The PDK used here is IHP SG13G2 with a modified .lib file: the timing, capacitance and power values were changed, while the .lef, .gds and wire RC files are unchanged. All results below are for the modified .lib, and differ from what the original PDK gives.

==> src/rtl/pipeline_skid_stage.sv <==
// Elastic pipeline stage: valid/ready handshake with a 2-entry skid buffer,
// synchronous flush-to-bubble and a saturating stall counter.
module pipeline_skid_stage #(
  parameter int               WIDTH       = 32,
  parameter logic [WIDTH-1:0] FLUSH_VALUE = {WIDTH{1'b0}},
  parameter int               CNT_WIDTH   = 16
) (
  input  logic                 clk,
  input  logic                 rst,
  input  logic                 flush,
  input  logic                 in_valid,
  output logic                 in_ready,
  input  logic [WIDTH-1:0]     in_data,
  output logic                 out_valid,
  input  logic                 out_ready,
  output logic [WIDTH-1:0]     out_data,
  output logic [1:0]           occupancy,
  output logic [CNT_WIDTH-1:0] stall_count
);

  typedef enum logic [1:0] {
    ST_EMPTY = 2'd0,
    ST_BUSY  = 2'd1,
    ST_FULL  = 2'd2
  } state_e;

  state_e               state_q, state_d;
  logic [WIDTH-1:0]     main_q, main_d;
  logic [WIDTH-1:0]     skid_q, skid_d;
  logic [CNT_WIDTH-1:0] stall_cnt_q, stall_cnt_d;
  logic                 acc;
  logic                 take;

  // Handshake outputs decode from state only, so out_ready never reaches in_ready.
  assign in_ready    = (state_q != ST_FULL);
  assign out_valid   = (state_q != ST_EMPTY);
  assign out_data    = main_q;
  assign stall_count = stall_cnt_q;
  assign acc         = in_valid && in_ready;
  assign take        = out_valid && out_ready;

  always_comb begin
    occupancy = 2'd0;
    case (state_q)
      ST_BUSY: occupancy = 2'd1;
      ST_FULL: occupancy = 2'd2;
      default: occupancy = 2'd0;
    endcase
  end

  always_comb begin
    state_d = state_q;
    main_d  = main_q;
    skid_d  = skid_q;
    if (flush) begin
      state_d = ST_EMPTY;
      main_d  = FLUSH_VALUE;
      skid_d  = FLUSH_VALUE;
    end else begin
      case (state_q)
        ST_EMPTY: begin
          if (acc) begin
            main_d  = in_data;
            state_d = ST_BUSY;
          end
        end
        ST_BUSY: begin
          if (acc && take) begin
            main_d = in_data;
          end else if (acc) begin
            skid_d  = in_data;
            state_d = ST_FULL;
          end else if (take) begin
            // main keeps its last value while the stage is empty
            state_d = ST_EMPTY;
          end
        end
        ST_FULL: begin
          if (take) begin
            main_d  = skid_q;
            state_d = ST_BUSY;
          end
        end
        default: state_d = ST_EMPTY;
      endcase
    end
  end

  always_comb begin
    stall_cnt_d = stall_cnt_q;
    if (out_valid && !out_ready && (stall_cnt_q != {CNT_WIDTH{1'b1}})) begin
      stall_cnt_d = stall_cnt_q + 1'b1;
    end
  end

  always_ff @(posedge clk or posedge rst) begin
    if (rst) begin
      state_q     <= ST_EMPTY;
      main_q      <= FLUSH_VALUE;
      skid_q      <= FLUSH_VALUE;
      stall_cnt_q <= '0;
    end else begin
      state_q     <= state_d;
      main_q      <= main_d;
      skid_q      <= skid_d;
      stall_cnt_q <= stall_cnt_d;
    end
  end

endmodule
==> config.mk <==
export PLATFORM = ihp-sg13g2
export DESIGN_NAME = pipeline_skid_stage
export DESIGN_NICKNAME = d
export VERILOG_FILES = /design/src/rtl/pipeline_skid_stage.sv
export SDC_FILE = /design/constraint.sdc
export NUM_CORES = 1
export LEC_CHECK = 0
export BUFFER_PORTS_ARGS = -buffer_cell sg13g2_buf_2
export CAP_MARGIN = 20
export CORE_MARGIN = 30
export CORE_UTILIZATION = 35
export CTS_BUF_LIST = sg13g2_buf_4 sg13g2_buf_8
export DETAILED_ROUTE_END_ITERATION = 10
export LIB_FILES = /design/modified/sg13g2_stdcell_typ_1p20V_25C.lib
export PLACE_DENSITY = 0.61
export SLEW_MARGIN = 20
export SYNTH_ARGS = -nofsm -noshare
export SYNTH_HDL_FRONTEND = slang
export SYNTH_SLANG_ARGS = --single-unit
==> constraint.sdc <==
create_clock -name clk -period 1.6 [get_ports clk]
set_clock_uncertainty 0.05 [all_clocks]
set_input_delay 0.16 -clock clk [delete_from_list [all_inputs] [get_ports clk]]
set_output_delay 0.16 -clock clk [all_outputs]
set_load 0.01 [all_outputs]
==> ihp-sg13g2_excerpts/config.mk <==
# Excerpt of ihp-sg13g2/config.mk
# A value set with ?= is a default, which the design's own settings replace.
export DONT_USE_CELLS += \
sg13g2_lgcp_1 \
sg13g2_sighold \
sg13g2_slgcp_1 \
sg13g2_dfrbp_2
export CORE_MARGIN ?= 17.5
export PLACE_DENSITY ?= 0.65
export MIN_ROUTING_LAYER    ?= Metal2
export MAX_ROUTING_LAYER    ?= Metal5
==> ihp-sg13g2_excerpts/tech.lef <==
# Excerpt of ihp-sg13g2/lef/sg13g2_tech.lef
LAYER Metal1
  TYPE ROUTING ;
  DIRECTION HORIZONTAL ;
  PITCH 0.42 ;
  WIDTH 0.16 ;
END Metal1
LAYER Metal2
  TYPE ROUTING ;
  DIRECTION VERTICAL ;
  PITCH 0.48 ;
  WIDTH 0.20 ;
END Metal2
LAYER Metal3
  TYPE ROUTING ;
  DIRECTION HORIZONTAL ;
  PITCH 0.42 ;
  WIDTH 0.20 ;
END Metal3
LAYER Metal4
  TYPE ROUTING ;
  DIRECTION VERTICAL ;
  PITCH 0.48 ;
  WIDTH 0.20 ;
END Metal4
LAYER Metal5
  TYPE ROUTING ;
  DIRECTION HORIZONTAL ;
  PITCH 0.42 ;
  WIDTH 0.20 ;
END Metal5
# Excerpt of ihp-sg13g2/lef/sg13g2_stdcell.lef
SITE CoreSite
  CLASS CORE ;
  SIZE 0.48 BY 3.78 ;
END CoreSite
==> ihp-sg13g2_excerpts/setRC.tcl <==
# Excerpt of ihp-sg13g2/setRC.tcl
# kohm/um and pF/um, for estimates until the routed wires are extracted.
set_layer_rc -layer Metal2 -resistance 2.53519E-03 -capacitance 1.69121E-04
set_layer_rc -layer Metal3 -resistance 1.54329E-03 -capacitance 1.82832E-04
set_layer_rc -layer Metal4 -resistance 6.31424E-04 -capacitance 1.66454E-04
set_layer_rc -layer Metal5 -resistance 6.84051E-04 -capacitance 8.57431E-05
set_wire_rc -signal -resistance 2.07259E-03 -capacitance 1.73072E-04
set_wire_rc -clock -resistance 2.48603E-03 -capacitance 1.44812E-04
==> ihp-sg13g2_excerpts/modified/cells.lib <==
/* Modified .lib (not the original IHP SG13G2 values) */
/* Excerpt of the modified library that the flow read. It holds, for a selection of cell families,
   the type with the most total area after synthesis (run 1). It also covers part of the worst setup
   path after layout (run 1). Some of that path's arcs have their delay table, with only the index
   points near the path's slews and loads. Where several tables fit an arc's edges, the slowest sets
   its delay; tables that set no delay on this path are left out. Further tables are examples, with
   their first few index points only. Other cells, attributes and tables are omitted. */
/* /design/modified/sg13g2_stdcell_typ_1p20V_25C.lib (modified) */
library (sg13g2_stdcell_typ_1p20V_25C) {
  delay_model : table_lookup;
  capacitive_load_unit (1,pf);
  leakage_power_unit : "1pW";
  time_unit : "1ns";
  voltage_unit : "1V";
  nom_voltage : 1.2;
  power_lut_template (POWER_7x7ds1) {
    variable_1 : input_transition_time;
    variable_2 : total_output_net_capacitance;
  }
  lu_table_template (TIMING_DELAY_7x7ds1) {
    variable_1 : input_net_transition;
    variable_2 : total_output_net_capacitance;
  }
  power_lut_template (passive_POWER_7x1ds1) {
    variable_1 : input_transition_time;
  }
  cell (sg13g2_a21o_1) {
    area : 12.7008;
    pin (X) {
      direction : "output";
      function : "((A1*A2)+B1)";
      timing () {
        related_pin : "B1";
        timing_sense : positive_unate;
        timing_type : combinational;
        when : "(A1 * !A2)";
        cell_fall (TIMING_DELAY_7x7ds1) {
          index_1 ("0.0186, 0.0966");
          index_2 ("0.001, 0.0234, 0.039");
          values ( \
            "0.127098, 0.218202, 0.268888", \
            "0.172795, 0.264424, 0.315559" \
          );
        }
      }
    }
    pin (A1) {
      direction : "input";
      capacitance : 0.002473;
      rise_capacitance : 0.00246608;
      fall_capacitance : 0.00247992;
    }
    pin (A2) {
      direction : "input";
      capacitance : 0.00255468;
      rise_capacitance : 0.00259476;
      fall_capacitance : 0.00251458;
    }
    pin (B1) {
      direction : "input";
      capacitance : 0.00239478;
      rise_capacitance : 0.00245332;
      fall_capacitance : 0.00233625;
    }
  }
  cell (sg13g2_a21oi_1) {
    area : 9.072;
    cell_leakage_power : 177.439;
    pin (Y) {
      direction : "output";
      function : "!((A1*A2)+B1)";
      internal_power () {
        related_pin : "B1";
        rise_power (POWER_7x7ds1) {
          index_1 ("0.0186, 0.0966, 0.174");
          index_2 ("0.001, 0.0234, 0.039");
          values ( \
            "0.00229297, 0.00275047, 0.00270826", \
            "0.00223219, 0.00249601, 0.00254512", \
            "0.00238965, 0.00241774, 0.00247858" \
          );
        }
      }
    }
    pin (A1) {
      direction : "input";
      capacitance : 0.00274267;
      rise_capacitance : 0.00271719;
      fall_capacitance : 0.00276815;
    }
    pin (A2) {
      direction : "input";
      capacitance : 0.00277504;
      rise_capacitance : 0.0028172;
      fall_capacitance : 0.00273288;
    }
    pin (B1) {
      direction : "input";
      capacitance : 0.00261924;
      rise_capacitance : 0.00268341;
      fall_capacitance : 0.00255509;
    }
  }
  cell (sg13g2_a221oi_1) {
    area : 14.5152;
    pin (Y) {
      direction : "output";
      function : "!((A1*A2)+(B1*B2)+C1)";
      timing () {
        related_pin : "B1";
        timing_sense : negative_unate;
        timing_type : combinational;
        when : "(A1 * !A2 * B2 * !C1)";
        cell_rise (TIMING_DELAY_7x7ds1) {
          index_1 ("0.0186, 0.0966");
          index_2 ("0.001, 0.0234");
          values ( \
            "0.134564, 0.417687", \
            "0.172168, 0.459589" \
          );
        }
      }
    }
    pin (A1) {
      direction : "input";
      capacitance : 0.00269956;
      rise_capacitance : 0.00267654;
      fall_capacitance : 0.00272258;
    }
    pin (A2) {
      direction : "input";
      capacitance : 0.00273225;
      rise_capacitance : 0.00277619;
      fall_capacitance : 0.00268831;
    }
    pin (B1) {
      direction : "input";
      capacitance : 0.00266132;
      rise_capacitance : 0.00265375;
      fall_capacitance : 0.00266889;
    }
    pin (B2) {
      direction : "input";
      capacitance : 0.00274874;
      rise_capacitance : 0.00280758;
      fall_capacitance : 0.00268991;
    }
    pin (C1) {
      direction : "input";
      capacitance : 0.00259887;
      rise_capacitance : 0.00266937;
      fall_capacitance : 0.00252837;
    }
  }
  cell (sg13g2_and3_1) {
    area : 12.7008;
    cell_leakage_power : 233.193;
    pin (X) {
      direction : "output";
      function : "(A*B*C)";
      timing () {
        related_pin : "A";
        timing_sense : positive_unate;
        timing_type : combinational;
        cell_rise (TIMING_DELAY_7x7ds1) {
          index_1 ("0.0186, 0.0966");
          index_2 ("0.001, 0.0234");
          values ( \
            "0.0791124, 0.145647", \
            "0.107096, 0.17408" \
          );
        }
      }
    }
    pin (A) {
      direction : "input";
      capacitance : 0.00187643;
      rise_capacitance : 0.00187116;
      fall_capacitance : 0.00188169;
    }
    pin (B) {
      direction : "input";
      capacitance : 0.00186066;
      rise_capacitance : 0.00189183;
      fall_capacitance : 0.00182949;
    }
    pin (C) {
      direction : "input";
      capacitance : 0.00186664;
      rise_capacitance : 0.00190669;
      fall_capacitance : 0.00182658;
    }
  }
  cell (sg13g2_buf_1) {
    area : 7.2576;
    cell_leakage_power : 261.451;
    pin (X) {
      direction : "output";
      function : "A";
    }
    pin (A) {
      direction : "input";
      capacitance : 0.0024671;
      rise_capacitance : 0.00249908;
      fall_capacitance : 0.00243511;
    }
  }
  cell (sg13g2_buf_2) {
    area : 9.072;
    pin (X) {
      direction : "output";
      function : "A";
      timing () {
        related_pin : "A";
        timing_sense : positive_unate;
        timing_type : combinational;
        cell_rise (TIMING_DELAY_7x7ds1) {
          index_1 ("0.0186, 0.0966");
          index_2 ("0.001, 0.0468, 0.078");
          values ( \
            "0.0695247, 0.15649, 0.210759", \
            "0.11595, 0.204257, 0.258466" \
          );
        }
      }
    }
    pin (A) {
      direction : "input";
      capacitance : 0.00285499;
      rise_capacitance : 0.00290267;
      fall_capacitance : 0.00280732;
    }
  }
  cell (sg13g2_dfrbpq_1) {
    area : 48.9888;
    cell_leakage_power : 750.459;
    pin (Q) {
      direction : "output";
      function : "IQ";
      timing () {
        related_pin : "CLK";
        timing_sense : non_unate;
        timing_type : rising_edge;
        cell_rise (TIMING_DELAY_7x7ds1) {
          index_1 ("0.0186, 0.0966");
          index_2 ("0.001, 0.0234");
          values ( \
            "0.173506, 0.245927", \
            "0.21521, 0.288269" \
          );
        }
      }
    }
    pin (CLK) {
      direction : "input";
      capacitance : 0.00202187;
      rise_capacitance : 0.00216763;
      fall_capacitance : 0.00185181;
      internal_power () {
        rise_power (passive_POWER_7x1ds1) {
          index_1 ("0.0186, 0.0966");
          values ( \
            "0.0144713, 0.0139653" \
          );
        }
      }
    }
    pin (D) {
      direction : "input";
      capacitance : 0.00103632;
      rise_capacitance : 0.00102896;
      fall_capacitance : 0.0010437;
    }
    pin (RESET_B) {
      direction : "input";
      capacitance : 0.00371326;
      rise_capacitance : 0.00372051;
      fall_capacitance : 0.00370722;
    }
    ff (IQ,IQN) {
      clear : "RESET_B'";
      clocked_on : "CLK";
      next_state : "D";
    }
  }
  cell (sg13g2_inv_1) {
    area : 5.4432;
    cell_leakage_power : 154.358;
    pin (Y) {
      direction : "output";
      function : "!(A)";
      timing () {
        related_pin : "A";
        timing_sense : negative_unate;
        timing_type : combinational;
        cell_rise (TIMING_DELAY_7x7ds1) {
          index_1 ("0.0186, 0.0966");
          index_2 ("0.001, 0.0234");
          values ( \
            "0.0246776, 0.101876", \
            "0.0478001, 0.152855" \
          );
        }
      }
    }
    pin (A) {
      direction : "input";
      capacitance : 0.00286745;
      rise_capacitance : 0.0029192;
      fall_capacitance : 0.00281571;
    }
  }
  cell (sg13g2_mux2_1) {
    area : 18.144;
    cell_leakage_power : 630.628;
    pin (X) {
      direction : "output";
      function : "(!S*A0)+(S*A1)";
    }
    pin (A0) {
      direction : "input";
      capacitance : 0.00205761;
      rise_capacitance : 0.00208903;
      fall_capacitance : 0.00202618;
    }
    pin (A1) {
      direction : "input";
      capacitance : 0.00213461;
      rise_capacitance : 0.00216591;
      fall_capacitance : 0.00210332;
    }
    pin (S) {
      direction : "input";
      capacitance : 0.00373723;
      rise_capacitance : 0.00377148;
      fall_capacitance : 0.00370298;
    }
  }
  cell (sg13g2_mux2_2) {
    area : 19.9584;
    pin (X) {
      direction : "output";
      function : "(!S*A0)+(S*A1)";
      timing () {
        related_pin : "S";
        timing_sense : negative_unate;
        timing_type : combinational;
        when : "(A0 * !A1)";
        cell_fall (TIMING_DELAY_7x7ds1) {
          index_1 ("0.0966, 0.174");
          index_2 ("0.001, 0.0468, 0.078");
          values ( \
            "0.173985, 0.244947, 0.279003", \
            "0.193162, 0.263948, 0.298155" \
          );
        }
      }
    }
    pin (A0) {
      direction : "input";
      capacitance : 0.00205134;
      rise_capacitance : 0.00208055;
      fall_capacitance : 0.00202212;
    }
    pin (A1) {
      direction : "input";
      capacitance : 0.0021277;
      rise_capacitance : 0.00215701;
      fall_capacitance : 0.00209839;
    }
    pin (S) {
      direction : "input";
      capacitance : 0.00373121;
      rise_capacitance : 0.00376556;
      fall_capacitance : 0.00369686;
    }
  }
  cell (sg13g2_nand2_1) {
    area : 7.2576;
    cell_leakage_power : 118.619;
    pin (Y) {
      direction : "output";
      function : "!(A*B)";
      timing () {
        related_pin : "A";
        timing_sense : negative_unate;
        timing_type : combinational;
        cell_rise (TIMING_DELAY_7x7ds1) {
          index_1 ("0.0186, 0.0966");
          index_2 ("0.001, 0.0234");
          values ( \
            "0.0229452, 0.0877289", \
            "0.0441427, 0.130808" \
          );
        }
      }
      internal_power () {
        related_pin : "B";
        rise_power (POWER_7x7ds1) {
          index_1 ("0.0186, 0.0966, 0.174");
          index_2 ("0.001, 0.0234, 0.039");
          values ( \
            "0.00251278, 0.00270283, 0.00267104", \
            "0.00231626, 0.00252747, 0.00253417", \
            "0.00246613, 0.00244804, 0.00249584" \
          );
        }
      }
    }
    pin (A) {
      direction : "input";
      capacitance : 0.00288593;
      rise_capacitance : 0.00292764;
      fall_capacitance : 0.00284422;
    }
    pin (B) {
      direction : "input";
      capacitance : 0.00297812;
      rise_capacitance : 0.00309603;
      fall_capacitance : 0.0028602;
    }
  }
  cell (sg13g2_nor2b_1) {
    area : 9.072;
    cell_leakage_power : 188.874;
    pin (Y) {
      direction : "output";
      function : "!(A+!B_N)";
    }
    pin (A) {
      direction : "input";
      capacitance : 0.00271884;
      rise_capacitance : 0.00278756;
      fall_capacitance : 0.00265011;
    }
    pin (B_N) {
      direction : "input";
      capacitance : 0.00210731;
      rise_capacitance : 0.0021354;
      fall_capacitance : 0.00207924;
    }
  }
  cell (sg13g2_nor2b_2) {
    area : 12.7008;
    pin (Y) {
      direction : "output";
      function : "!(A+!B_N)";
      timing () {
        related_pin : "A";
        timing_sense : negative_unate;
        timing_type : combinational;
        cell_fall (TIMING_DELAY_7x7ds1) {
          index_1 ("0.0186, 0.0966, 0.174");
          index_2 ("0.001, 0.0468");
          values ( \
            "0.0192501, 0.0731634", \
            "0.0377237, 0.117516", \
            "0.0474444, 0.150869" \
          );
        }
      }
    }
    pin (A) {
      direction : "input";
      capacitance : 0.00527463;
      rise_capacitance : 0.00542002;
      fall_capacitance : 0.00512926;
    }
    pin (B_N) {
      direction : "input";
      capacitance : 0.00249284;
      rise_capacitance : 0.00253427;
      fall_capacitance : 0.00245141;
    }
  }
  cell (sg13g2_o21ai_1) {
    area : 9.072;
    cell_leakage_power : 150.702;
    pin (Y) {
      direction : "output";
      function : "!((A1+A2)*B1)";
      timing () {
        related_pin : "A1";
        timing_sense : negative_unate;
        timing_type : combinational;
        cell_rise (TIMING_DELAY_7x7ds1) {
          index_1 ("0.0186, 0.0966, 0.174");
          index_2 ("0.001, 0.0234, 0.039");
          values ( \
            "0.0601573, 0.201264, 0.297886", \
            "0.0858135, 0.230429, 0.327305", \
            "0.102496, 0.255389, 0.352619" \
          );
        }
      }
    }
    pin (A1) {
      direction : "input";
      capacitance : 0.00296696;
      rise_capacitance : 0.00304848;
      fall_capacitance : 0.00288545;
    }
    pin (A2) {
      direction : "input";
      capacitance : 0.00293973;
      rise_capacitance : 0.00310424;
      fall_capacitance : 0.00277522;
    }
    pin (B1) {
      direction : "input";
      capacitance : 0.00282447;
      rise_capacitance : 0.00290367;
      fall_capacitance : 0.00274528;
    }
  }
  cell (sg13g2_or2_1) {
    area : 9.072;
    cell_leakage_power : 294.131;
    pin (X) {
      direction : "output";
      function : "(A+B)";
      timing () {
        related_pin : "A";
        timing_sense : positive_unate;
        timing_type : combinational;
        cell_rise (TIMING_DELAY_7x7ds1) {
          index_1 ("0.0186, 0.0966");
          index_2 ("0.001, 0.0234, 0.039");
          values ( \
            "0.055803, 0.121118, 0.164116", \
            "0.0925951, 0.158428, 0.201479" \
          );
        }
      }
    }
    pin (A) {
      direction : "input";
      capacitance : 0.00239469;
      rise_capacitance : 0.00238552;
      fall_capacitance : 0.00240384;
    }
    pin (B) {
      direction : "input";
      capacitance : 0.00222821;
      rise_capacitance : 0.00227849;
      fall_capacitance : 0.00217791;
    }
  }
  cell (sg13g2_xnor2_1) {
    area : 14.5152;
    cell_leakage_power : 288.255;
    pin (Y) {
      direction : "output";
      function : "!(A^B)";
      timing () {
        related_pin : "A";
        timing_sense : non_unate;
        timing_type : combinational;
        cell_rise (TIMING_DELAY_7x7ds1) {
          index_1 ("0.0186, 0.0966");
          index_2 ("0.001, 0.0234");
          values ( \
            "0.0761545, 0.260981", \
            "0.114713, 0.306016" \
          );
        }
      }
    }
    pin (A) {
      direction : "input";
      capacitance : 0.0047223;
      rise_capacitance : 0.00475018;
      fall_capacitance : 0.00469442;
    }
    pin (B) {
      direction : "input";
      capacitance : 0.00427418;
      rise_capacitance : 0.00429207;
      fall_capacitance : 0.00425629;
    }
  }
}
# results with the modified .lib
Yosys cells after proc, flatten, opt, wreduce, memory -nomap -nowiden
Cells that the tools add are included.

Add/subtract/negate cells: 1. Eq/ne operators: 10. Multiplexer cells: 16. Reduce and logical (&&, ||, !) cells: 14.

Operators by type and width (count): $mux W32 (7); $pmux W32 S3 (1); $add A16 B1 Y16 const B (1); $ne A16 B16 Y1 const B (1); $mux W2 (6); $ne A3 B3 Y1 const B (4); $reduce_and A4 Y1 (2); $pmux W2 S3 (1); $reduce_bool A2 Y1 (3); $logic_and A1 B1 Y1 (5); $ne A2 B2 Y1 const B (2); $ne A4 B4 Y1 const B (1); $pmux W2 S2 (1); $reduce_bool A4 Y1 (1); $reduce_and A3 Y1 (1); $eq A2 B1 Y1 const B (1); $eq A2 B2 Y1 const B (1); $logic_not A2 Y1 (1); $logic_not A1 Y1 (1).

Register bits: 82. Input bits: 37. Output and inout bits: 52. Word-level logic and storage cells: 45.

Longest topological paths before layout
Gate-level depths: netlist (run 1).

Word-level depth: 7. Mapped depth: 7. Gate-level depth less buffers: 5.

Worst setup path after synthesis (run 1)
OpenSTA, ideal clock, no wires.

Kind: register -> register. Start point: reg state_q[1]. End point: reg main_q[11], in the netlist out_data[11]. Setup time: 134 ps. Data arrival time: 1088 ps. Path slack: 328 ps. Cell stages (with the launch flop): 7. Clock period less this slack: 1272 ps. Cells stage by stage: dfrbpq_1 > nor2b_2 > a21o_1 > a221oi_1 > buf_4 > buf_8 > mux2_1.

Longest elaborated chain between the ends: 5. Elaborated cells between the ends (all ways): 15. Those cells by class: 6 x eq/ne; 2 x mux; 7 x reduce/logical.

RTL lines: start: declaration (RTL line 27) `state_e state_q, state_d;`; start signal: assignment (RTL line 103) `state_q <= state_d;`; $ne A2 B2 Y1 or $reduce_bool A2 Y1 (tied branches) (RTL line 35, 36); $logic_and A1 B1 Y1 (on tied branches) (RTL line 39, 40); $logic_and A1 B1 Y1 (RTL line 68) `if (acc && take) begin`; $ne A3 B3 Y1 (no line); $reduce_and A4 Y1 (no line); end signal: assignment (RTL line 104) `main_q <= main_d;`; end: declaration (RTL line 28) `logic [WIDTH-1:0] main_q, main_d;`.

Several ways; a longest one is shown, not always the timed one. A chain may end at the register's enable or synchronous reset.

Worst setup path after layout (run 1)
Start point: reg state_q[1]. End point: reg main_q[9], in the netlist out_data[9].

The elaborated chain is that of the path after synthesis.

The excerpt's cells in the synthesized netlist (run 1)
Instances and area: dfrbpq_1 (count 82, area of all instances 4017.1 µm²); nand2_1 (count 134, area of all instances 972.5 µm²); a21oi_1 (count 76, area of all instances 689.5 µm²); mux2_1 (count 33, area of all instances 598.8 µm²); buf_1 (count 18, area of all instances 130.6 µm²); nor2b_1 (count 6, area of all instances 54.4 µm²); inv_1 (count 9, area of all instances 49.0 µm²); buf_2 (count 5, area of all instances 45.4 µm²); mux2_2 (count 2, area of all instances 39.9 µm²); and3_1 (count 3, area of all instances 38.1 µm²); xnor2_1 (count 2, area of all instances 29.0 µm²); o21ai_1 (count 2, area of all instances 18.1 µm²); or2_1 (count 2, area of all instances 18.1 µm²); a221oi_1 (count 1, area of all instances 14.5 µm²); a21o_1 (count 1, area of all instances 12.7 µm²); nor2b_2 (count 1, area of all instances 12.7 µm²); types not in the excerpt (12) (count 43, area of all instances 469.9 µm²); total (count 420, area of all instances 7210.4 µm²).

Cell delays on the worst setup path of the routed design (run 1)
With extracted wires. A load is pins plus wire; the timer also models wire resistance, so a delay can differ from the table's value at that load.

Kind: register -> register. Launch clock arrival: 0.2961 ns.

Arcs: dfrbpq_1 (timing arc CLK -> Q, edges rise -> rise, input wire delay 0.0000 ns, input transition 0.0378 ns, load capacitance 0.0229 pF, cell delay 0.2546 ns, arrival at the output 0.5507 ns); nor2b_2 (timing arc A -> Y, edges rise -> fall, input wire delay 0.0001 ns, input transition 0.1102 ns, load capacitance 0.0182 pF, cell delay 0.0708 ns, arrival at the output 0.6216 ns); a21o_1 (timing arc B1 -> X, edges fall -> fall, input wire delay 0.0002 ns, input transition 0.0496 ns, load capacitance 0.0068 pF, cell delay 0.1688 ns, arrival at the output 0.7906 ns); a221oi_1 (timing arc B1 -> Y, edges fall -> rise, input wire delay 0.0000 ns, input transition 0.0528 ns, load capacitance 0.0056 pF, cell delay 0.2098 ns, arrival at the output 1.0004 ns); buf_4 (timing arc A -> X, edges rise -> rise, input wire delay 0.0000 ns, input transition 0.1988 ns, load capacitance 0.0562 pF, cell delay 0.2436 ns, arrival at the output 1.2440 ns); buf_2 (timing arc A -> X, edges rise -> rise, input wire delay 0.0011 ns, input transition 0.0937 ns, load capacitance 0.0437 pF, cell delay 0.1962 ns, arrival at the output 1.4413 ns); mux2_2 (timing arc S -> X, edges rise -> fall, input wire delay 0.0006 ns, input transition 0.1217 ns, load capacitance 0.0014 pF, cell delay 0.1808 ns, arrival at the output 1.6228 ns).

Data arrival time: 1.6228 ns. Required time: 1.7286 ns. Path slack: 0.1058 ns.

# results with the modified .lib
==> impl_results.md, run 1 <==
- Die W: 204 um
- Worst Hold Class: in -> reg
- Starting Density: 36.0%
- CP Launch Type: register
- I/O pins: 89
- Initial antenna violation count: 0
- Hold violation count in the final report: 0
- Crit end category: register
- Top cells by area, synth: dfrbpq_1, nand2_1, a21oi_1, mux2_1, buf_1
- Antenna viol nets, final: 0
- Failing checks: max-fanout violations
- Lkg Pwr: 949 nW
- CTS root buf: buf_8
- Share of layout cells above drive strength 1: 22.1%
- Critical path type: reg -> reg
- HP Start: in_data[30]
- Synthesis-stage register bit count: 82
- Reg-to-Reg Start: state_q[1]
- Psw: 845 uW
- Die Area: 41400 um2
- Worst Path Max Fanout: 8
- Hold Path End: skid_q[30]
- Worst Path Required: 1.73 ns
- H-Tree Depth: 4
- CTS tree: done
- Mapped Cells: 420
- RSZ-0062 raised after global routing: no
- Mapped Avg Cell Area: 17.2 um2
- Sw Share: 14.8%
- Clk slew on worst S/H paths: 0.04 ns
- Final #Nets: 595
- Reg-to-reg slack, setup: 0.11 ns
- Gpl congestion: 0.541
- Most instantiated cells after synthesis: nand2_1, dfrbpq_1, a21oi_1
- PnR worst setup slack: 0.106 ns
- Fmax: 669 MHz
- Final period util: 93.4%
- First-pass GRT wire length: 23800 um
- Slew headroom: 85.9%
- CTS max path bufs: 2
- Internal cell power: 4.88 mW
- DRT Pass-1 Iters: 4
- Tap cells: 0
- Num CTS Buffers: 17
- VDD IR max: 0.00529 V
- Max-fanout violation count: 1
- Syn Std Cell Area: 7210 um2
- Initial DRC count: 174
- Final wirelength: 15500 um
- Worst flop-to-flop path endpoint: out_data[9]
- Number of inserted diodes: 0
- Count leader, synth: nand2_1
- Clk network pwr share: 22.4%
- Via count: 3260
- Max-cap violations: 0
- All-Layer GR Usage: 5.11%
- Result of the run: complete, but fails checks
- Total Neg Setup Slack: 0 ns
- Core area: 20000 um2
- Largest net degree at the start of global routing: 17
- Netlist cell types: 28
- Setup bufs post-CTS: 0
- Sequential share of power: 69.6%
- Setup Viol. Count Final: 0
- Share of Yosys cell area claimed by the top area cell type: 55.7%
- Warnings from Yosys: 1
- Crit path time final: 1.49 ns
- R2R depth: 6
- Vias in the first global route: 3500
- Area Overhead vs Synth: 21.3%
- Setup Slack @ Placement: 0.0677 ns
- Comb power frac: 8.0%
- Arrival @ worst endpoint: 1.62 ns
- Die H: 204 um
- Final std cells w/o fill: 570
- Placed Cells: 537
- Post-synthesis cell type with the largest combined area: dfrbpq_1
- Worst Hold Depth: 3
- Clock Sinks: 82
- Grt ovf: 0
- Seq/Total Area, Yosys: 55.7%
- P per Cell Area: 654 nW/um2
- Vias per cell: 5.72
- WL/cell: 27.2 um
- Buffers on Ports: 88
- Ys flop type: dfrbpq_1
- Worst skew pair latency: 0.30 ns
- Slew @ Worst Pin: 0.355 ns
- Placement Rows: 37
- DRC errors left: 0
- Max Slew Vio Count: 0
- Mapped Nets: 457
- Detailed Place HPWL: 12400 um
flip-flops by register name (all words and copies together), names as in the netlist:
| register | flops |
|---|---|
| skid_q | 32 |
| out_data | 32 |
| stall_count | 16 |
| state_q | 2 |
layer usage:
layer	GRT usage (%)	wire, um	vias to the layer above
Metal1	-	-	1768
Metal2	12.2	8170	1459
Metal3	8.58	7210	33
Metal4	0	120	0
Metal5	0	0	-
repair_timing:
| action | in CTS | in global routing |
|---|---|---|
| resized for setup | 0 | 2 |
| setup endpoints to repair | 0 | 2 |
| hold buffers | 1 | 1 |
| hold endpoints to repair | 1 | 1 |
metrics by stage:
stage          power, mW  instance area (um2)  hold slack [ns]  util [%]
6_report            5.72                 8750           0.0309      43.7
5_1_grt             5.91                 8750         0.000841      43.7
3_3_place_gp        4.48                 8220            0.267      41.1
4_1_cts             5.76                 8730           0.0149      43.6
3_5_place_dp        4.49                 8230            0.269      41.1
2_1_floorplan       4.24                 7210            0.170         -
power by group through the flow:
stage / Sequential [mW] / Combinational (mW) / Clock, mW
floorplan: 4.03 / 0.211 / 0
global placement: 4.02 / 0.457 / 0
detailed placement: 4.02 / 0.468 / 0
CTS: 3.98 / 0.467 / 1.31
global route: 3.99 / 0.514 / 1.41
finish: 3.98 / 0.457 / 1.28
logic make-up (layout without fill, tap and decap cells):
group           count (synthesis)  count (layout)  share of synthesized area, %
simple gates                  181             181                          19.8
compound gates                 81              81                          10.3
xor+xnor                        4               4                         0.805
buf+inv                        37             187                          4.50
mux                            35              35                          8.86
flops                          82              82                          55.7
placed cells by master (no fill, tap or decap), drive strengths merged:
cell	synthesis	final
a21o	1	1
a21oi	76	76
a221oi	1	1
a22oi	1	1
and2	3	3
and3	3	3
and4	2	2
buf	28	162
dfrbpq	82	82
dlygate4sd3	0	2
inv	9	23
mux2	35	35
nand2	134	134
nand2b	2	2
nand3	9	9
nand4	6	6
nor2	7	7
nor2b	7	7
nor3	4	4
nor4	2	2
o21ai	2	2
or2	2	2
xnor2	2	2
xor2	2	2
worst max path at each step:
| stage | startpoint | to | slack [ns] |
|---|---|---|---|
| after CTS | state_q[1] | in_ready | 0.004 |
| after global routing | state_q[1] | out_data[10] | 0.02 |
| final | state_q[1] | out_data[9] | 0.11 |
| after global placement | in_valid | out_data[9] | 0.10 |
| after floorplan | state_q[1] | out_data[11] | 0.33 |
| after detailed placement | in_valid | out_data[9] | 0.07 |
worst max-delay path, stage by stage, from the launching register on:
cell,delay [ns]
dfrbpq_1,0.25
nor2b_2,0.07
a21o_1,0.17
a221oi_1,0.21
buf_4,0.24
buf_2,0.20
mux2_2,0.18
final cells by class:
| cell class | count | area [um2] |
|---|---|---|
| repair buffers | 147 | 1330 |
| clock buffers | 17 | 401 |
| inverters | 9 | 50.8 |
| flip-flops and latches | 82 | 4020 |
| multi-input cells | 301 | 2870 |
| clock inverters | 14 | 76.2 |
| fillers | 1238 | 11300 |
(Power assumes the default switching activity.)
==> run 2: changes to the inputs <==
--- a/config.mk
+++ b/config.mk
@@ -12,6 +12,7 @@
 export CTS_BUF_LIST = sg13g2_buf_4 sg13g2_buf_8
 export DETAILED_ROUTE_END_ITERATION = 10
 export LIB_FILES = /design/modified/sg13g2_stdcell_typ_1p20V_25C.lib
+export MAX_ROUTING_LAYER = Metal4
 export PLACE_DENSITY = 0.61
 export SLEW_MARGIN = 20
 export SYNTH_ARGS = -nofsm -noshare
# results with the modified .lib
==> impl_results.md, run 2 (synthesis gave the netlist of run 1 again) <==
- Filler cell count: 1238 (unchanged)
- Die H: 204 um (unchanged)
- Total Neg Setup Slack: 0 ns (unchanged)
- Crit path time final: 1.49 ns (-0.00572 ns)
- Via count: 3290 (+0.92%)
- Clk network pwr share: 22.4% (about the same)
- Worst Hold Class: in -> reg
- Detailed Place HPWL: 12400 um (unchanged)
- Antenna viol nets, final: 0 (unchanged)
- Buffers on Ports: 88 (unchanged)
- DRT Pass-1 Iters: 4 (unchanged)
- Setup bufs post-CTS: 0 (unchanged)
- Num CTS Buffers: 17 (unchanged)
- Max-cap violations: 0 (unchanged)
- WL Metal4: 96 um (-20%)
- DRC errors left: 0 (unchanged)
- Min Hold Slack: 0.0311 ns (+0.000230 ns)
- Critical path type: reg -> reg
- HP Start: in_data[25]
- Lkg Pwr: 949 nW (unchanged)
- Most frequent cells in the layout: nand2_1, buf_2, dfrbpq_1
- CP max stage delay: 0.25 ns (about the same)
- Vias in the first global route: 3539 (+1.1%)
- Slew @ Worst Pin: 0.354 ns (-0.000309 ns)
- Starting Density: 36.0% (unchanged)
- Vias per cell: 5.77 (+0.92%)
- VDD IR max: 0.00522 V (-1.3%)
- Worst Path Required: 1.73 ns (about the same)
- Psw: 842 uW (-0.24%)
- P per Cell Area: 654 nW/um2 (about the same)
- Multi-input logic area: 2870 um2 (unchanged)
- Initial DRC count: 150 (-14%)
- Largest net degree at the start of global routing: 17 (unchanged)
- Result of the run: complete, but fails checks
- H-Tree Depth: 4 (unchanged)
- Placement Rows: 37 (unchanged)
- Sequence of cells on the critical path: nor2b_2 -> a21o_1 -> a221oi_1 -> buf_4 -> buf_2 -> mux2_2
- Final wirelength: 15500 um (about the same)
- Final #Nets: 595 (unchanged)
- All-Layer GR Usage: 7.06% (+2.0 points)
- PnR worst setup slack: 0.111 ns (+0.00572 ns)
- Setup Viol. Count Final: 0 (unchanged)
- CTS max path bufs: 2 (unchanged)
- Slew headroom: 85.9% (about the same)
- First-pass GRT wire length: 23800 um (-0.15%)
- Max-fanout violation count: 1 (unchanged)
- Die Area: 41400 um2 (unchanged)
- CTS tree: done
- Area Overhead vs Synth: 21.3% (unchanged)
- Initial antenna violation count: 0 (unchanged)
- Failing checks: max-fanout violations
- Share of layout cells above drive strength 1: 22.1% (unchanged)
- Worst skew pair latency: 0.30 ns (about the same)
- Internal cell power: 4.88 mW (about the same)
- Core area: 20000 um2 (unchanged)
- Metal3 wire length: 7310 um (+1.3%)
- Crit end category: register
- Final period util: 93.0% (-0.36 points)
- Worst Path Max Fanout: 8 (unchanged)
- Comb power frac: 8.0% (about the same)
- Arrival @ worst endpoint: 1.62 ns (about the same)
- Sw Share: 14.7% (-0.030 points)
- Tap cells: 0 (unchanged)
- Post-route core utilization: 43.7% (unchanged)
- Clk slew on worst S/H paths: 0.04 ns (about the same)
- RSZ-0062 raised after global routing: no
- Register Area: 4020 um2 (unchanged)
- Max Slew Vio Count: 0 (unchanged)
- Reg-to-Reg Start: state_q[1]
- Number of inserted diodes: 0 (unchanged)
- Die W: 204 um (unchanged)
- WL/cell: 27.2 um (about the same)
- Crit path from: state_q[1]
- CP delay by family, top: buffers and inverters
- Slowest CP cell: dfrbpq_1
- Fmax: 672 MHz (+0.38%)
- I/O pins: 89 (unchanged)
- Commonest non-fill, non-tap cell in the layout: nand2_1
- Clock Sinks: 82 (unchanged)
- Grt ovf: 0 (unchanged)
- CP Launch Type: register
- Routed Metal2 length: 8110 um (-0.73%)
- Sequential share of power: 69.6% (about the same)
- Hold violation count in the final report: 0 (unchanged)
- Gpl congestion: 0.675 (+25%)
- Setup Slack @ Placement: 0.0677 ns (unchanged)
- CTS root buf: buf_8
- Buf/Inv on CP: 2 (unchanged)
-- run 2: cell counts in the layout (fill, tap and decap cells not counted) --
No cell type changed its count.
-- run 2: metal layers --
metal / global-route usage (%) / vias to the layer above / share of wire (%)
Metal3: 8.67 / 25 / 47
Metal1: - / 1769 / -
Metal4: 0 / 0 / 0.62
Metal5: - / - / 0
Metal2: 12.1 / 1496 / 52
-- run 2: worst register-to-register path, stage delays in order, from the launching register on --
cell      delay [ns]
dfrbpq_1        0.25
nor2b_2         0.07
a21o_1          0.17
a221oi_1        0.21
buf_4           0.24
buf_2           0.19
mux2_2          0.18
-- run 2: layout make-up --
class                   instances  share of cell area [%]
inverters                       9                   0.581
clock buffers                  17                    4.58
multi-input cells             301                    32.8
repair buffers                147                    15.2
clock inverters                14                   0.871
flip-flops and latches         82                    45.9
-- run 2: final timing paths --
kind | to | depth (start not counted) | slack [ns]
min in group asynchronous | out_data[14] | 2 | 0.08
hold / removal | skid_q[25] | 3 | 0.03
setup / recovery | out_data[9] | 6 | 0.11
hold reg to reg | out_data[25] | 1 | 0.28
max in group asynchronous | out_data[16] | 5 | 0.78
setup reg to reg | out_data[9] | 6 | 0.11
-- run 2: per-stage QoR --
stage	instances	power, mW	instance area (um2)
6_report	570	5.72	8750
5_1_grt	570	5.91	8750
4_1_cts	569	5.76	8730
3_5_place_dp	537	4.49	8230
3_3_place_gp	535	4.48	8220
2_1_floorplan	420	4.24	7210
-- run 2: power by group through the flow --
| stage | clock network (mW) | registers (mW) | logic (mW) |
|---|---|---|---|
| global placement | 0 | 4.02 | 0.457 |
| global route | 1.41 | 3.99 | 0.514 |
| floorplan | 0 | 4.03 | 0.211 |
| finish | 1.28 | 3.98 | 0.456 |
| CTS | 1.31 | 3.98 | 0.467 |
| detailed placement | 0 | 4.02 | 0.468 |
-- run 2: what timing repair did --
action	4_1_cts	5_1_grt
hold buffers	1	1
gates resized for setup	0	2
endpoints found under the setup margin	0	2
endpoints found under the hold margin	1	1
==> run 3: changes to the inputs <==
--- a/config.mk
+++ b/config.mk
@@ -7,13 +7,15 @@
 export LEC_CHECK = 0
 export BUFFER_PORTS_ARGS = -buffer_cell sg13g2_buf_2
 export CAP_MARGIN = 20
+export CELL_PAD_IN_SITES_DETAIL_PLACEMENT = 0
+export CELL_PAD_IN_SITES_GLOBAL_PLACEMENT = 1
 export CORE_MARGIN = 30
 export CORE_UTILIZATION = 35
 export CTS_BUF_LIST = sg13g2_buf_4 sg13g2_buf_8
 export DETAILED_ROUTE_END_ITERATION = 10
 export LIB_FILES = /design/modified/sg13g2_stdcell_typ_1p20V_25C.lib
 export MAX_ROUTING_LAYER = Metal4
-export PLACE_DENSITY = 0.61
+export PLACE_DENSITY = 0.73
 export SLEW_MARGIN = 20
 export SYNTH_ARGS = -nofsm -noshare
 export SYNTH_HDL_FRONTEND = slang
# results with the modified .lib
==> impl_results.md, run 3 (synthesis gave the netlist of run 1 again) <==
- Starting Density: 36.0% (unchanged)
- I/O pins: 89 (unchanged)
- Die W: 204 um (unchanged)
- Grt Metal2 use: 12.0% (-0.042 points)
- Vias in the first global route: 3360 (-5.1%)
- Max Slew Vio Count: 0 (unchanged)
- Worst Hold Class: in -> reg
- CTS tree: done
- DRC errors left: 0 (unchanged)
- Gpl congestion: 0.661 (-2.0%)
- Overall power: 5.71 mW (about the same)
- R2R depth: 7 (+1)
- Worst Hold Depth: 3 (unchanged)
- Slew @ Worst Pin: 0.281 ns (-0.0735 ns)
- Hold violation count in the final report: 0 (unchanged)
- Placement Rows: 37 (unchanged)
- Min Hold Slack: 0.0251 ns (-0.00600 ns)
- Worst Path Required: 1.72 ns (about the same)
- Tap cells: 0 (unchanged)
- Routed Metal2 length: 8240 um (+1.6%)
- Filler cell count: 1233 (-0.40%)
- Max-cap violations: 0 (unchanged)
- Metal3 wire length: 7360 um (+0.68%)
- Antenna viol nets, final: 0 (unchanged)
- Vias per cell: 5.72 (-0.82%)
- Buffers on Ports: 88 (unchanged)
- CP Launch Type: register
- All-Layer GR Usage: 7.02% (-0.045 points)
- Reg-to-Reg Start: state_q[1]
- CTS max path bufs: 2 (unchanged)
- Final #Nets: 592 (-0.50%)
- Share of layout cells above drive strength 1: 22.0% (-0.059 points)
- Design Area, Final: 8740 um2 (-0.12%)
- DRT Pass-1 Iters: 4 (unchanged)
- Commonest non-fill, non-tap cell in the layout: nand2_1
- H-Tree Depth: 4 (unchanged)
- WL/cell: 27.6 um (+1.6%)
- Crit path time final: 1.52 ns (+0.0322 ns)
- Hold Path End: skid_q[7]
- CTS root buf: buf_8
- Metal3 Usage GRT: 8.58% (-0.082 points)
- Sequence of cells on the critical path: nor2b_2 -> a21o_1 -> a221oi_1 -> buf_2 -> buf_4 -> buf_8 -> mux2_2
- Final period util: 95.0% (+2.0 points)
- Post-route core utilization: 43.7% (-0.054 points)
- Initial antenna violation count: 0 (unchanged)
- Number of inserted diodes: 0 (unchanged)
- Clk slew on worst S/H paths: 0.04 ns (about the same)
- Worst Path Max Fanout: 8 (unchanged)
- CP max stage delay: 0.24 ns (about the same)
- Die Area: 41400 um2 (unchanged)
- Slowest CP cell: a221oi_1
- Fmax: 658 MHz (-2.1%)
- Crit end category: register
- Largest net degree at the start of global routing: 17 (unchanged)
- Clock Sinks: 82 (unchanged)
- WL Metal4: 85 um (-11%)
- P per Cell Area: 654 nW/um2 (about the same)
- PnR worst setup slack: 0.0793 ns (-0.0322 ns)
- Setup Slack @ Placement: -0.0917 ns (-0.159 ns)
- Result of the run: complete, but fails checks
- Worst flop-to-flop path endpoint: out_data[10]
- RSZ-0062 raised after global routing: no
- Post-DP Area: 8180 um2 (-0.60%)
- Grt ovf: 0 (unchanged)
- Failing checks: max-fanout violations
- Final wirelength: 15700 um (+1.1%)
- Slew headroom: 88.8% (+2.9 points)
- Area Overhead vs Synth: 21.2%
- Arrival @ worst endpoint: 1.64 ns (+0.02 ns)
- Reg-to-reg slack, setup: 0.08 ns (-0.03 ns)
- Num CTS Buffers: 17 (unchanged)
- HP Start: in_data[7]
- Metal4 Resource Use GR: 0% (unchanged)
- Initial DRC count: 126 (-16%)
- VDD IR max: 0.0226 V (+330%)
- Via count: 3246 (-1.3%)
- Lkg Pwr: 954 nW (+0.55%)
- Core area: 20000 um2 (unchanged)
- Detailed Place HPWL: 12500 um (+0.68%)
- Worst skew pair latency: 0.30 ns (about the same)
- Most frequent cells in the layout: nand2_1, buf_2, dfrbpq_1
- Busiest layer in global routing: Metal2
- Die H: 204 um (unchanged)
- Setup Viol. Count Final: 0 (unchanged)
- Max-fanout violation count: 1 (unchanged)
- First-pass GRT wire length: 23600 um (-0.70%)
- Critical path type: reg -> reg
-- run 3: worst max path at each step --
stage / startpoint / endpoint / slack [ns] / depth (start not counted)
final: state_q[1] / out_data[10] / 0.08 / 7
after global routing: state_q[1] / out_data[10] / 0.003 / 7
after CTS: state_q[1] / out_data[9] / 0.004 / 7
after detailed placement: in_valid / out_data[9] / -0.09 / 7
after global placement: in_valid / out_data[9] / -0.04 / 7
after floorplan: state_q[1] / out_data[11] / 0.33 / 6
-- run 3: layout make-up --
class	instances	area [um2]	share of cell area, %
multi-input cells	301	2870	32.8
inverters	9	50.8	0.582
repair buffers	144	1320	15.1
clock buffers	17	401	4.59
flip-flops and latches	82	4020	46.0
clock inverters	14	76.2	0.872
-- run 3: stage by stage --
step / setup TNS [ns] / cells
2_1_floorplan: 0 / 420
3_3_place_gp: -0.378 / 533
3_5_place_dp: -1.11 / 533
4_1_cts: 0 / 565
5_1_grt: 0 / 567
6_report: 0 / 567
-- run 3: worst max-delay path, delay by kind of cell (launching register included) --
kind / cells / cell delay (ns)
buf+inv: 3 / 0.49
compound gates: 2 / 0.41
flops: 1 / 0.23
mux: 1 / 0.15
simple gates: 1 / 0.06
-- run 3: repair_timing --
| item | CTS | global route |
|---|---|---|
| hold buffers | 0 | 2 |
| endpoints found under the setup margin | 16 | 23 |
| hold endpoints to repair | 0 | 2 |
| setup buffers | 1 | 0 |
| pin swaps | 1 | 0 |
| resized for setup | 2 | 7 |
| cloned | 0 | 0 |
-- run 3: report_power, final --
| group | switching, mW | internal [mW] | total (mW) |
|---|---|---|---|
| sequential | 0.0858 | 3.89 | 3.98 |
| combinational | 0.232 | 0.226 | 0.457 |
| clock | 0.515 | 0.762 | 1.28 |
-- run 3: per-layer routing --
layer   vias up  share of wire [%]
Metal1     1751                  -
Metal2     1470                 53
Metal3       25                 47
Metal4        0               0.54
Metal5        -                  0
